===== src/rtl/demux1x4_bit32_buf.sv =====
// demux1x4_bit32_buf: registered 1:4 word demux; in_data/in_sel/in_valid/in_ready in, port0..3/out_valid/out_ready out, cnt_sel/cnt_out per-port accept counters
module demux1x4_bit32_buf #(
  parameter int WIDTH = 32,
  parameter int CNT_W = 8
) (
  input  logic             clk,
  input  logic             rst_n,
  input  logic [WIDTH-1:0] in_data,
  input  logic [1:0]       in_sel,
  input  logic             in_valid,
  output logic             in_ready,
  output logic [WIDTH-1:0] port0,
  output logic [WIDTH-1:0] port1,
  output logic [WIDTH-1:0] port2,
  output logic [WIDTH-1:0] port3,
  output logic [3:0]       out_valid,
  input  logic [3:0]       out_ready,
  input  logic [1:0]       cnt_sel,
  output logic [CNT_W-1:0] cnt_out
);
  logic [WIDTH-1:0] port_q [4];
  logic [WIDTH-1:0] port_d [4];
  logic [CNT_W-1:0] cnt_q [4];
  logic [CNT_W-1:0] cnt_d [4];
  logic [3:0]       valid_q, valid_d, hit;
  always_comb begin
    in_ready = !valid_q[in_sel] || out_ready[in_sel];
    hit = (in_valid && in_ready) ? 4'b0001 << in_sel : 4'b0000;
    valid_d = hit | (valid_q & ~out_ready);
    for (int i = 0; i < 4; i++) begin
      port_d[i] = hit[i] ? in_data : port_q[i];
      cnt_d[i] = cnt_q[i] + CNT_W'(hit[i]);
    end
  end
  always_ff @(posedge clk or negedge rst_n) begin
    if (!rst_n) begin
      valid_q <= '0;
      for (int i = 0; i < 4; i++) begin
        port_q[i] <= '0;
        cnt_q[i] <= '0;
      end
    end else begin
      valid_q <= valid_d;
      for (int i = 0; i < 4; i++) begin
        port_q[i] <= port_d[i];
        cnt_q[i] <= cnt_d[i];
      end
    end
  end
  assign port0 = port_q[0];
  assign port1 = port_q[1];
  assign port2 = port_q[2];
  assign port3 = port_q[3];
  assign out_valid = valid_q;
  assign cnt_out = cnt_q[cnt_sel];
endmodule


===== config.mk =====
export PLATFORM = ihp-sg13g2
export DESIGN_NAME = demux1x4_bit32_buf
export DESIGN_NICKNAME = d
export VERILOG_FILES = /design/src/rtl/demux1x4_bit32_buf.sv
export SDC_FILE = /design/constraint.sdc
export NUM_CORES = 1
export LEC_CHECK = 0
export BUFFER_PORTS_ARGS = -buffer_cell sg13g2_buf_2
export CAP_MARGIN = 10
export CORE_MARGIN = 17
export CORE_UTILIZATION = 57
export CTS_CLUSTER_DIAMETER = 150
export CTS_CLUSTER_SIZE = 5
export DETAILED_ROUTE_END_ITERATION = 10
export PLACE_DENSITY = 0.9
export SYNTH_ARGS = -nofsm -noshare
export SYNTH_HDL_FRONTEND = slang
export SYNTH_SLANG_ARGS = --single-unit

===== constraint.sdc =====
create_clock -name clk -period 2.55 [get_ports clk]
set_input_delay 0 -clock clk [delete_from_list [all_inputs] [get_ports clk]]
set_output_delay 0 -clock clk [all_outputs]
set_load 0.05 [all_outputs]

## Yosys cells after proc, flatten, opt, wreduce, memory -nomap -nowiden

Index checks and enable logic that the tools add are counted.
Widths: inputs -> output; s select.

| operators by class | value |
|---|---|
| reduce and logical (&&, ||, !) cells | 3 |
| add/subtract/negate cells | 4 |
| div/mod/pow operators | 0 |
| multiply operators | 0 |
| multiplexer cells | 8 |
| eq/ne operators | 0 |
| shift-type cells | 1 |
| $lt $le $gt $ge | 2 |
| bitwise gates (word level) | 4 |

Operators with widths:

| kind | number |
|---|---|
| $add 8x1->8 | 4 |
| $bmux 8 s2 | 1 |
| $mux 8 | 2 |
| $and 4x4->4 | 1 |
| $bmux 1 s2 | 2 |
| $mux 4 | 1 |
| $not 4->4 | 1 |
| $or 4x4->4 | 1 |
| $shl 1x2->4 const A | 1 |
| $ge 3x3->1 const B | 1 |
| $lt 2x3->1 const B | 1 |
| $not 2->3 | 1 |
| $mux 1 | 2 |
| $logic_and 1x1->1 | 1 |
| $logic_not 1->1 | 1 |
| $logic_or 1x1->1 | 1 |

| word-level totals | value |
|---|---|
| memory bits (read-only) | 0 |
| RAM bits | 0 |
| flip-flop bits (word level) | 164 |
| memories | 0 |
| bits in latches | 0 |
| logic and storage cells | 31 |

## Depth between registers and ports, before layout

Gate-level depths: netlist (run 1).

| depth | value |
|---|---|
| depth in word-level cells | 7 |
| mapped depth | 6 |

## Least setup slack after synthesis (run 1)

No wires, ideal clock.

| timing path | value |
|---|---|
| path type | register to register |
| start point | register valid_q[2], in the netlist out_valid[2] |
| end point | register port_q (netlist bit port2[10]) |
| data arrival time | 0.979 ns |
| library setup time | 0.123 ns |
| stages on the path, launching flop included | 6 |
| setup slack | 1.448 ns |
| buffers on the path | 2 |
| clock period less this slack | 1.102 ns |
| cells stage by stage | dfrbpq_1 -> nor2b_1 -> nor3_1 -> buf_4 -> buf_2 -> mux2_1 |

| on the way | value |
|---|---|
| cells in the longest elaborated chain, start to end | 6 |

Ends and longest elaborated chain:

| element | RTL line | text |
|---|---|---|
| start: declaration | 25 | `logic [3:0] valid_q, valid_d, hit;` |
| start signal: assignment | 43 | `valid_q <= valid_d;` |
| $bmux 1 s2 | 27 | `in_ready = !valid_q[in_sel] \|\| out_ready[in_sel];` |
| $mux 1 (not written as such) | 27 |  |
| $logic_not 1->1 | 27 |  |
| $logic_or 1x1->1 | 27 |  |
| $logic_and 1x1->1 | 28 | `hit = (in_valid && in_ready) ? 4'b0001 << in_sel : 4'b0000;` |
| $mux 4 | 28 |  |
| end signal: indexed assignment | 45 | `port_q[i] <= port_d[i];` |
| end: declaration | 21 | `logic [WIDTH-1:0] port_q [4];` |

No other way between the ends. The select of a mux whose other input is x is not followed.
A chain may end at the register's enable or synchronous reset.

## Worst setup path in the final report (run 1)

| timing path | value |
|---|---|
| start point | register valid_q[1], in the netlist out_valid[1] |
| end point | register port_q (netlist bit port1[4]) |

Same word-level chain as after synthesis.

==> reports/results.txt, run 1 <==
Total Neg Setup Slack: 0 ns
Critical R2R Capture: port1[4]
critical path class: reg -> reg
leak pwr: 439 nW
area delta synth->final: 33.0%
Yosys cell types: 26
CTS max path bufs: 3
vias: 4452
Core Area: 20200 µm²
H-tree levels: 5
# Max-Cap Violations: 0
Worst VDD drop: 4.89 mV
NumNets Final: 760
tap cells: 0
routability congestion estimate: 0.588
clock sink count: 164
Period Utilization, post-route: 0.611
TritonCTS buffer count: 49
FMAX: 642 MHz
DPL Wire Length: 17.7 mm
postcts setup bufs: 0
via-per-instance ratio: 6.19
R2R depth: 4
R2R Path Start: out_valid[1]
min cycle time layout: 1.56 ns
CTS Hold Bufs: 41
Hold Path Cell Cnt: 3
Final Skew: 0.00912 ns
Reg2Reg Setup Slack: 0.99 ns
antenna viol nets, final: 0
initial antenna violation count: 0
Post-synth top flop: dfrbpq_1
Critical Path RT: 2.79 ns
worst skew pair latency: 0.37 ns
Cell Area, Synth: 12000 µm²
register area: 8030 µm²
syn_area_per_cell: 29.3 µm²
Routed WL: 25.8 mm
CP Capture Type: flip-flop
Die Area: 32100 µm²
diode count: 0
IO Pins: 184
Power Density: 556 nW/µm²
pin count of the biggest net entering global routing: 17
# port buffers: 183
DRT Pass-1 Iters: 4
HP Start: in_data[9]
DP Area: 13700 µm²
Power Total: 8.87 mW
# rows: 37
CTS tree: built
pins over their fanout limit: 1
dpl ws: 1.00 ns
number of global-route vias before repair: 4968
CP max FO: 8
CTS root buf: buf_8
failing checks: fanout limit
GRT Total Usage: 0.108
cell count after synthesis: 409
largest area contributor in the netlist: dfrbpq_1
Initial DRC Count: 318
Final Hold Fails: 0
first-pass GRT wire length: 38.6 mm
fraction of layout instances using a drive strength above 1: 0.332
multi-input combinational cell area: 3650 µm²
Final WS setup: 0.992 ns
clock slew at reported path FFs: 0.03 ns
Hold Path Sink: port1[9]
YS warnings: 1
post-synth top area share: 0.670
status: finished, violations left
DR WL/cell: 35.9 µm
Final Max Tran Viols: 0
Fin Hold WS: 0.219 ns
largest cells by area after synthesis: dfrbpq_1 (67%), mux2_1 (19%), mux4_1 (2.9%), xnor2_1 (2.8%), buf_8 (1.4%)
GRT overflow: 0
Post-route DRC: 0
Least-Margin Pin Slew: 0.678 ns
fin area: 15900 µm²
RSZ-0062 raised after global routing: no
worst hold path class: in -> reg
#FFs+latches synth: 164
Max-slew headroom: 0.729
Mapped Nets: 452
setup violators final: 0
DIE HEIGHT: 179 µm
sequential-to-total area share from yosys stat: 0.670
Worst EP arrival: 1.80 ns
# fillers: 618
Initial Util: 0.593
PostCTS Resize Cnt: 0
Critical Path Source Type: flip-flop
Die Wd: 179 µm
synth_stat cells (4+ instances only):
| cell type | n |
|---|---|
| buf_1 | 4 |
| buf_2 | 8 |
| buf_8 | 7 |
| dfrbpq_1 | 164 |
| mux2_1 | 128 |
| mux4_1 | 9 |
| nand2_1 | 16 |
| nand3_1 | 9 |
| nand4_1 | 4 |
| xnor2_1 | 23 |
| xor2_1 | 9 |
cells by family (layout without fill, tap and decap cells):
| logic type | count (synthesis) | in the layout | synth area share |
|---|---|---|---|
| muxes | 137 | 137 | 0.222 |
| xor gates and xnor gates | 32 | 32 | 0.0387 |
| buffers and inverters | 23 | 333 | 0.0256 |
| DFF | 164 | 164 | 0.670 |
| and+or+nand+nor | 53 | 53 | 0.0434 |
layout make-up:
type | count | share of cell area
Clock inverter | 4 | 0.00137
Inverter | 2 | 0.000683
Multi-Input combinational cell | 222 | 0.229
Sequential cell | 164 | 0.504
Timing Repair Buffer | 278 | 0.171
Clock buffer | 49 | 0.0943
worst max-delay path by stage:
stage            startpoint         to  slack (ns)  cells past startpoint
3_3_place_gp   out_valid[1]   port1[4]        1.02                      4
3_5_place_dp   out_valid[1]  port1[12]        1.00                      4
4_1_cts        out_valid[1]  port1[18]        0.96                      4
2_1_floorplan  out_valid[2]  port2[10]        1.45                      5
5_1_grt        out_valid[1]   port1[4]        0.90                      4
6_report       out_valid[1]   port1[4]        0.99                      4
worst max-delay path, cell delays in order (launching register included):
cell and delay [ns]:
dfrbpq_1 0.18, nor2b_2 0.11, nor3_1 0.55, buf_1 0.37, mux2_1 0.22
state kept, by name, summed over array words and instances, names as in the netlist:
name / flops
cnt_q: 32
out_valid: 4
port0: 32
port1: 32
port2: 32
port3: 32
report_power, final:
group          internal [mW]  switching (mW)  total (mW)
Clock                   1.86           0.847        2.71
Sequential              4.18           0.269        4.45
Combinational          0.605            1.11        1.71
placed cells by master (no fill, tap or decap):
master	count
and2_1	3
and3_1	3
and4_1	1
buf_1	53
buf_16	16
buf_2	184
buf_8	33
dfrbpq_1	164
dlygate4sd3_1	41
inv_1	6
mux2_1	128
mux4_1	9
nand2_1	16
nand2b_1	1
nand2b_2	1
nand3_1	9
nand4_1	4
nor2_2	1
nor2b_1	3
nor2b_2	1
nor3_1	3
nor3_2	1
nor4_1	1
nor4_2	2
or2_1	3
xnor2_1	23
xor2_1	9
per-layer routing:
layer,GRT usage,part of all wire,vias up,wire length (µm)
Metal5,0,0,-,0
Metal4,0.00324,0.026,0,663
Metal3,0.159,0.41,95,10600
Metal2,0.286,0.56,2152,14500
Metal1,-,-,2205,-
through the flow:
| stage | utilization | std cells |
|---|---|---|
| 2_1_floorplan | - | 409 |
| 3_3_place_gp | 0.680 | 625 |
| 3_5_place_dp | 0.680 | 625 |
| 4_1_cts | 0.789 | 719 |
| 5_1_grt | 0.789 | 719 |
| 6_report | 0.789 | 719 |
No activity file was read; power rests on OpenSTA's default activity.
==> run 2, diff against run 1 <==
--- a/config.mk
+++ b/config.mk
@@ -5,14 +5,15 @@
 export SDC_FILE = /design/constraint.sdc
 export NUM_CORES = 1
 export LEC_CHECK = 0
+export ABC_AREA = 1
 export BUFFER_PORTS_ARGS = -buffer_cell sg13g2_buf_2
 export CAP_MARGIN = 10
 export CORE_MARGIN = 17
-export CORE_UTILIZATION = 57
+export CORE_UTILIZATION = 53
 export CTS_CLUSTER_DIAMETER = 150
 export CTS_CLUSTER_SIZE = 5
 export DETAILED_ROUTE_END_ITERATION = 10
-export PLACE_DENSITY = 0.9
+export PLACE_DENSITY = 0.85
 export SYNTH_ARGS = -nofsm -noshare
 export SYNTH_HDL_FRONTEND = slang
 export SYNTH_SLANG_ARGS = --single-unit
==> constraint.sdc (replaced) <==
create_clock -name clk -period 1.57 [get_ports clk]
set_input_delay 0 -clock clk [delete_from_list [all_inputs] [get_ports clk]]
set_output_delay 0 -clock clk [all_outputs]
set_load 0.05 [all_outputs]
==> run 2 against run 1 <==
The run still ends with fanout limit unresolved. Total power grew 61%. Hold slack lost 0.17 ns. Critical path depth grew 7. First-iteration DRC count grew 10%. Clock-buffer cell count is the same. Clock skew shrank 0.0037 ns. Critical path type is now in -> reg. Core utilization shrank 5.2 points. Critical endpoint is now cnt_q[31]. Non-clock buffer count grew 34. Combinational power grew 55%. Via count grew 30%.
==> reports/results.txt, run 2 <==
routability congestion estimate: 0.590 (+0.27%)
post-layout util: 0.737 (-0.0517)
Period Utilization, post-route: 0.945
Critical Path RT: 1.82 ns (-0.97 ns)
via-per-instance ratio: 5.84 (-5.6%)
area delta synth->final: 34.8%
R2R Path Start: out_valid[0]
# port buffers: 183 (unchanged)
failing checks: fanout limit
fin area: 16400 µm² (+3.1%)
Least-Margin Pin Slew: 0.235 ns (-0.443 ns)
Die Area: 34500 µm² (+7.5%)
Post-route DRC: 0 (unchanged)
# rows: 39 (+5.4%)
Worst Setup SP: in_sel[1]
Final Max Tran Viols: 0 (unchanged)
GRT Total Usage: 0.110 (+0.00141)
largest cells by area after synthesis: dfrbpq_1 (66%), o21ai_1 (9.8%), nand2_1 (9.3%), inv_1 (2.7%), buf_1 (2.0%)
vias: 5773 (+30%)
RSZ-0062 raised after global routing: no
CTS tree: built
Critical Path Source Type: primary input
DIE HEIGHT: 186 µm (+3.7%)
Hold Path Sink: cnt_q[2]
Max-slew headroom: 0.906 (+0.177)
CP Capture Type: flip-flop
#FFs+latches synth: 164 (unchanged)
most common cell in the netlist: dfrbpq_1
Critical R2R Capture: port2[19]
Mapped Nets: 704 (+56%)
DPL Wire Length: 20.0 mm (+13%)
status: finished, violations left
CP max FO: 7 (-1)
DRT Pass-1 Iters: 4 (unchanged)
most common cell after layout, fill and taps aside: buf_2
pin count of the biggest net entering global routing: 17 (unchanged)
GRT overflow: 0 (unchanged)
tap cells: 0 (unchanged)
HP Start: in_sel[0]
NumNets Final: 1029 (+35%)
main combinational cell family by area after synthesis: simple AND/OR/NAND/NOR gates
Post-synth top flop: dfrbpq_1
Power Total: 14.3 mW (+61%)
Reg2Reg Setup Slack: 0.18 ns (-0.81 ns)
antenna viol nets, final: 0 (unchanged)
DP Area: 14200 µm² (+3.4%)
XOR/XNOR Fraction of Synth Area: 0.0250 (-0.0137)
largest area contributor in the netlist: dfrbpq_1
Routed WL: 28.0 mm (+8.4%)
most frequent cells in the layout: buf_2 (195), dfrbpq_1 (164), nand2_1 (156)
post-synth top area share: 0.659 (-0.0109)
CTS max path bufs: 3 (unchanged)
CTS root buf: buf_8
DR WL/cell: 28.3 µm (-21%)
syn_area_per_cell: 18.4 µm² (-37%)
min cycle time layout: 1.48 ns
# Max-Cap Violations: 0 (unchanged)
sequential-to-total area share from yosys stat: 0.659 (-0.0109)
Total Neg Setup Slack: 0 ns (unchanged)
pins over their fanout limit: 1 (unchanged)
Worst VDD drop: 8.83 mV (+81%)
TritonCTS buffer count: 49 (unchanged)
Post-synth top cells: dfrbpq_1 (164), nand2_1 (156), o21ai_1 (132)
first-pass GRT wire length: 42.5 mm (+10%)
Cell Area, Synth: 12200 µm² (+1.6%)
clock sink count: 164 (unchanged)
critical path class: in -> reg
# fillers: 862 (+39%)
Finished Layout Cells: 988 (+37%)
worst skew pair latency: 0.37 ns (about the same)
Worst EP arrival: 1.74 ns (-0.06 ns)
Initial Util: 0.547 (-0.0466)
setup violators final: 0 (unchanged)
mux contribution to synthesized area: 0 (-0.222)
diode count: 0 (unchanged)
Initial DRC Count: 350 (+10%)
fraction of layout instances using a drive strength above 1: 0.269 (-0.0632)
initial antenna violation count: 0 (unchanged)
Power Density: 868 nW/µm² (+56%)
Final Hold Fails: 0 (unchanged)
leak pwr: 523 nW (+19%)
Die Wd: 186 µm (+3.7%)
worst hold path class: in -> reg
YS warnings: 1 (unchanged)
compound-gate portion of the synthesized area: 0.119 (+0.119)
Yosys cell types: 23 (-12%)
R2R depth: 11 (+7)
cell count after synthesis: 661 (+62%)
area share of and/or/nand/nor cells after synthesis: 0.142 (+0.0983)
Placed Instances: 892 (+43%)
Core Area: 22300 µm² (+10%)
Final Skew: 0.00546 ns (-0.00367 ns)
IO Pins: 184 (unchanged)
clock slew at reported path FFs: 0.03 ns (about the same)
FMAX: 674 MHz
H-tree levels: 5 (unchanged)
Hold Path Cell Cnt: 6 (+3)
number of global-route vias before repair: 5875 (+18%)
==> run 2: cell types whose count changed after synthesis, sizes merged, moves of 9 or more <==
cell and delta:
nand2 +145, o21ai +132, mux2 -128, inv +61
nor2 +19, a21oi +18, buf +17, nand3 +10
xnor2 -10, mux4 -9
==> run 2: cell type report <==
| type | count | area (µm²) | share of cell area |
|---|---|---|---|
| Clock buffer | 49 | 1500 | 0.0915 |
| Sequential cell | 164 | 8030 | 0.489 |
| Multi-Input combinational cell | 396 | 3480 | 0.212 |
| Timing Repair Buffer | 312 | 3050 | 0.185 |
| Inverter | 63 | 350 | 0.0213 |
| Clock inverter | 4 | 21.8 | 0.00132 |
==> run 2: metrics by stage <==
stage | hold WS (ns) | setup slack [ns]
2_1_floorplan | 0.0738 | 0.110
3_3_place_gp | 0.148 | 0.211
3_5_place_dp | 0.152 | 0.160
4_1_cts | 0.0171 | 0.147
5_1_grt | 0.0423 | 0.00994
6_report | 0.0456 | 0.0868
==> run 2: worst max-delay path, cell delays in order <==
cell,delay (ns)
dlygate4sd3_1,0.36
buf_2,0.12
nor2_2,0.07
dlygate4sd3_1,0.38
nand3_1,0.14
nor3_2,0.14
nand3_1,0.21
nor2_1,0.14
nand3_1,0.09
nand2_1,0.05
nand2_1,0.04
==> run 2: where the power goes <==
part | switching [mW] | internal (mW) | total [mW]
Sequential | 0.421 | 6.81 | 7.24
Combinational | 1.88 | 0.773 | 2.65
Clock | 1.36 | 3.03 | 4.39
==> run 2: cells by family (layout without fill, tap and decap cells) <==
kind of cell / after synthesis / count (layout)
AND/OR/NAND/NOR: 217 / 217
flip-flops: 164 / 164
AO/OA/AOI/OAI: 158 / 158
buffers and inverters: 101 / 428
XOR/XNOR: 21 / 21
==> run 2: repair_timing <==
item / in CTS / in global routing
gates resized for setup: 0 / 1
setup buffers: 0 / 2
hold buffers: 41 / 0
endpoints found under the setup margin: 0 / 4
hold endpoints to repair: 144 / 0
==> run 2: per-layer routing <==
| layer | GRT usage | vias to the layer above | wire [µm] |
|---|---|---|---|
| Metal5 | 0 | - | 0 |
| Metal4 | 0.00194 | 0 | 792 |
| Metal3 | 0.169 | 127 | 12100 |
| Metal2 | 0.280 | 2719 | 15100 |
| Metal1 | - | 2927 | - |
==> run 2: how the worst max path moves through the flow <==
stage               slack [ns]  cells past startpoint         to
floorplan                 0.11                     12  cnt_q[31]
global placement          0.21                     11   port1[9]
detailed placement        0.16                     11  cnt_q[23]
CTS                       0.15                     11  cnt_q[31]
global route              0.01                     11  port2[10]
finish                    0.09                     11  cnt_q[31]
==> run 3, diff against run 2 <==
--- a/config.mk
+++ b/config.mk
@@ -5,7 +5,6 @@
 export SDC_FILE = /design/constraint.sdc
 export NUM_CORES = 1
 export LEC_CHECK = 0
-export ABC_AREA = 1
 export BUFFER_PORTS_ARGS = -buffer_cell sg13g2_buf_2
 export CAP_MARGIN = 10
 export CORE_MARGIN = 17
==> run 3 against run 2 <==
The run still ends with fanout limit unresolved. Clock power barely moved. Hold slack improved by 0.17 ns. Sequential power barely moved. Die area fell by 1.3%. Sequential cell count did not move. Cell count fell by 27%. Final area fell by 2.5%. Maximum frequency rose by 9.2%. Routed wire length fell by 13%. Via count fell by 24%. Total power rose by 0.40%. Critical path type unchanged. Largest power group unchanged.
==> reports/results.txt, run 3 (synthesis results as in run 1) <==
area delta synth->final: 33.7%
slowest stage cell on the critical path: dlygate4sd3_1
leak pwr: 538 nW (+3.0%)
IO Pins: 184 (unchanged)
setup violators final: 0 (unchanged)
Worst EP arrival: 1.60 ns (-0.14 ns)
pins over their fanout limit: 1 (unchanged)
DR WL/cell: 33.5 µm (+18%)
CTS tree: built
Max-slew headroom: 0.857 (-0.0490)
Die Wd: 184 µm (-0.67%)
DPL Wire Length: 18.1 mm (-9.6%)
DIE HEIGHT: 184 µm (-0.67%)
Routed WL: 24.3 mm (-13%)
number of global-route vias before repair: 4871 (-17%)
worst skew pair latency: 0.37 ns (about the same)
CTS root buf: buf_8
worst hold path class: in -> reg
FMAX: 736 MHz (+9.2%)
TritonCTS buffer count: 49 (unchanged)
Crit path top cell by count: dlygate4sd3_1
# fillers: 835 (-3.1%)
Final WS setup: 0.212 ns (+0.125 ns)
P_sw: 3.53 mW (-3.6%)
Final Hold Fails: 0 (unchanged)
multi-input combinational cell area: 3650 µm² (+4.9%)
slowest stage delay, CP: 0.42 ns (+0.04 ns)
clock sink count: 164 (unchanged)
most frequent cells in the layout: buf_2 (191), dfrbpq_1 (164), mux2_1 (128)
PostCTS Resize Cnt: 0 (unchanged)
Sw Share: 0.246 (-0.0101)
CP Capture Type: flip-flop
DRT Pass-1 Iters: 4 (unchanged)
clock slew at reported path FFs: 0.02 ns (about the same)
CP max FO: 6 (-1)
min cycle time layout: 1.36 ns (-0.125 ns)
GRT overflow: 0 (unchanged)
Seq pwr share: 0.503 (-0.004)
clock power share: 0.305 (-0.002)
Worst VDD drop: 7.63 mV (-14%)
Initial Util: 0.543 (-0.00370)
failing checks: fanout limit
Critical Path RT: 1.82 ns (about the same)
Core Area: 22100 µm² (-0.95%)
post-layout util: 0.726 (-0.0112)
# Max-Cap Violations: 0 (unchanged)
CP delay by family, top: buffers and inverters
most common cell after layout, fill and taps aside: buf_2
# port buffers: 183 (unchanged)
vias: 4366 (-24%)
WP buf/inv: 3 (unchanged)
NumNets Final: 767 (-25%)
register area: 8030 µm² (unchanged)
Total Neg Setup Slack: 0 ns (unchanged)
first-pass GRT wire length: 37.0 mm (-13%)
Power Density: 894 nW/µm² (+2.9%)
RSZ-0062 raised after global routing: no
antenna viol nets, final: 0 (unchanged)
Die Area: 34000 µm² (-1.3%)
Post-route DRC: 0 (unchanged)
Period Utilization, post-route: 0.865 (-0.0798)
tap cells: 0 (unchanged)
pin count of the biggest net entering global routing: 17 (unchanged)
routability congestion estimate: 0.563 (-4.5%)
status: finished, violations left
Final Skew: 0.00681 ns (+0.00136 ns)
# rows: 39 (unchanged)
fraction of layout instances using a drive strength above 1: 0.342 (+0.0724)
Pint: 10.8 mW (+1.8%)
dpl ws: 0.358 ns (+0.198 ns)
CTS max path bufs: 3 (unchanged)
Logic pwr share: 0.192 (+0.006)
initial antenna violation count: 0 (unchanged)
critical path class: in -> reg
Critical Path Source Type: primary input
diode count: 0 (unchanged)
critical-path cell list: dlygate4sd3_1 -> buf_2 -> nand2b_2 -> dlygate4sd3_1 -> nor4_2 -> nand4_1 -> xnor2_1
Initial DRC Count: 207 (-41%)
H-tree levels: 5 (unchanged)
Least-Margin Pin Slew: 0.358 ns (+0.123 ns)
Final Max Tran Viols: 0 (unchanged)
via-per-instance ratio: 6.01 (+2.9%)
GRT Total Usage: 0.0969 (-0.0128)
==> run 3: changes by cell type in the layout (fill, tap and decap cells not counted), moves of 8 or more <==
cell	delta
nand2_1	-140
o21ai_1	-132
mux2_1	+128
inv_1	-59
buf_1	-21
a21oi_1	-18
nor2_1	-17
nand3_1	-10
xnor2_1	+10
mux4_1	+9
a22oi_1	-8
==> run 3: through the flow <==
step | power [mW] | cell area [µm²] | hold WS (ns) | instances
6_report | 14.3 | 16000 | 0.215 | 726
5_1_grt | 14.8 | 16000 | 0.197 | 726
4_1_cts | 14.4 | 16000 | 0.192 | 726
3_5_place_dp | 9.94 | 13800 | 0.221 | 632
3_3_place_gp | 9.88 | 13800 | 0.214 | 632
2_1_floorplan | 8.99 | 12000 | 0.0970 | 409
==> run 3: final cells by class <==
class	count	share of cell area
flip-flops and latches	164	0.501
multi-input cells	222	0.228
repair buffers	285	0.175
clock buffers	49	0.0938
clock inverters	4	0.00136
inverters	2	0.000679
==> run 3: timing repair <==
| item | CTS | global route |
|---|---|---|
| setup endpoints to repair | 0 | 0 |
| hold buffers | 41 | 0 |
| hold endpoints to repair | 148 | 0 |
| setup buffers | 0 | 0 |
==> run 3: worst reg2reg max path, delay by kind of cell (launching register included) <==
family / cells / stage delay, ns
DFF: 1 / 0.17
buffers and inverters: 2 / 0.43
and+or+nand+nor: 2 / 0.27
muxes: 1 / 0.21
==> run 3: power groups by stage <==
| stage | registers (mW) | logic [mW] | clock network [mW] |
|---|---|---|---|
| global route | 7.29 | 2.88 | 4.59 |
| CTS | 7.21 | 2.78 | 4.41 |
| detailed placement | 7.24 | 2.71 | 0 |
| floorplan | 8.24 | 0.749 | 0 |
| global placement | 7.22 | 2.66 | 0 |
| finish | 7.21 | 2.76 | 4.37 |
==> run 3: worst paths after layout <==
check                             startpoint        end  slack, ns  depth (start not counted)
worst max-delay path               in_sel[1]  cnt_q[31]       0.21                          7
worst min-delay path             in_data[18]  port2[18]       0.22                          3
worst max register to register  out_valid[1]  port1[20]       0.35                          5
worst min register to register     cnt_q[31]  cnt_q[31]       0.28                          1
max in group asynchronous              rst_n  port3[28]       0.67                          5
min in group asynchronous              rst_n   cnt_q[1]       0.40                          3
==> run 3: layer usage <==
| layer | vias to the layer above | global-route usage | wire (µm) |
|---|---|---|---|
| Metal1 | 2222 | - | - |
| Metal2 | 2100 | 0.248 | 13500 |
| Metal3 | 44 | 0.149 | 10400 |
| Metal4 | 0 | 0.00264 | 511 |
| Metal5 | - | 0 | 0 |
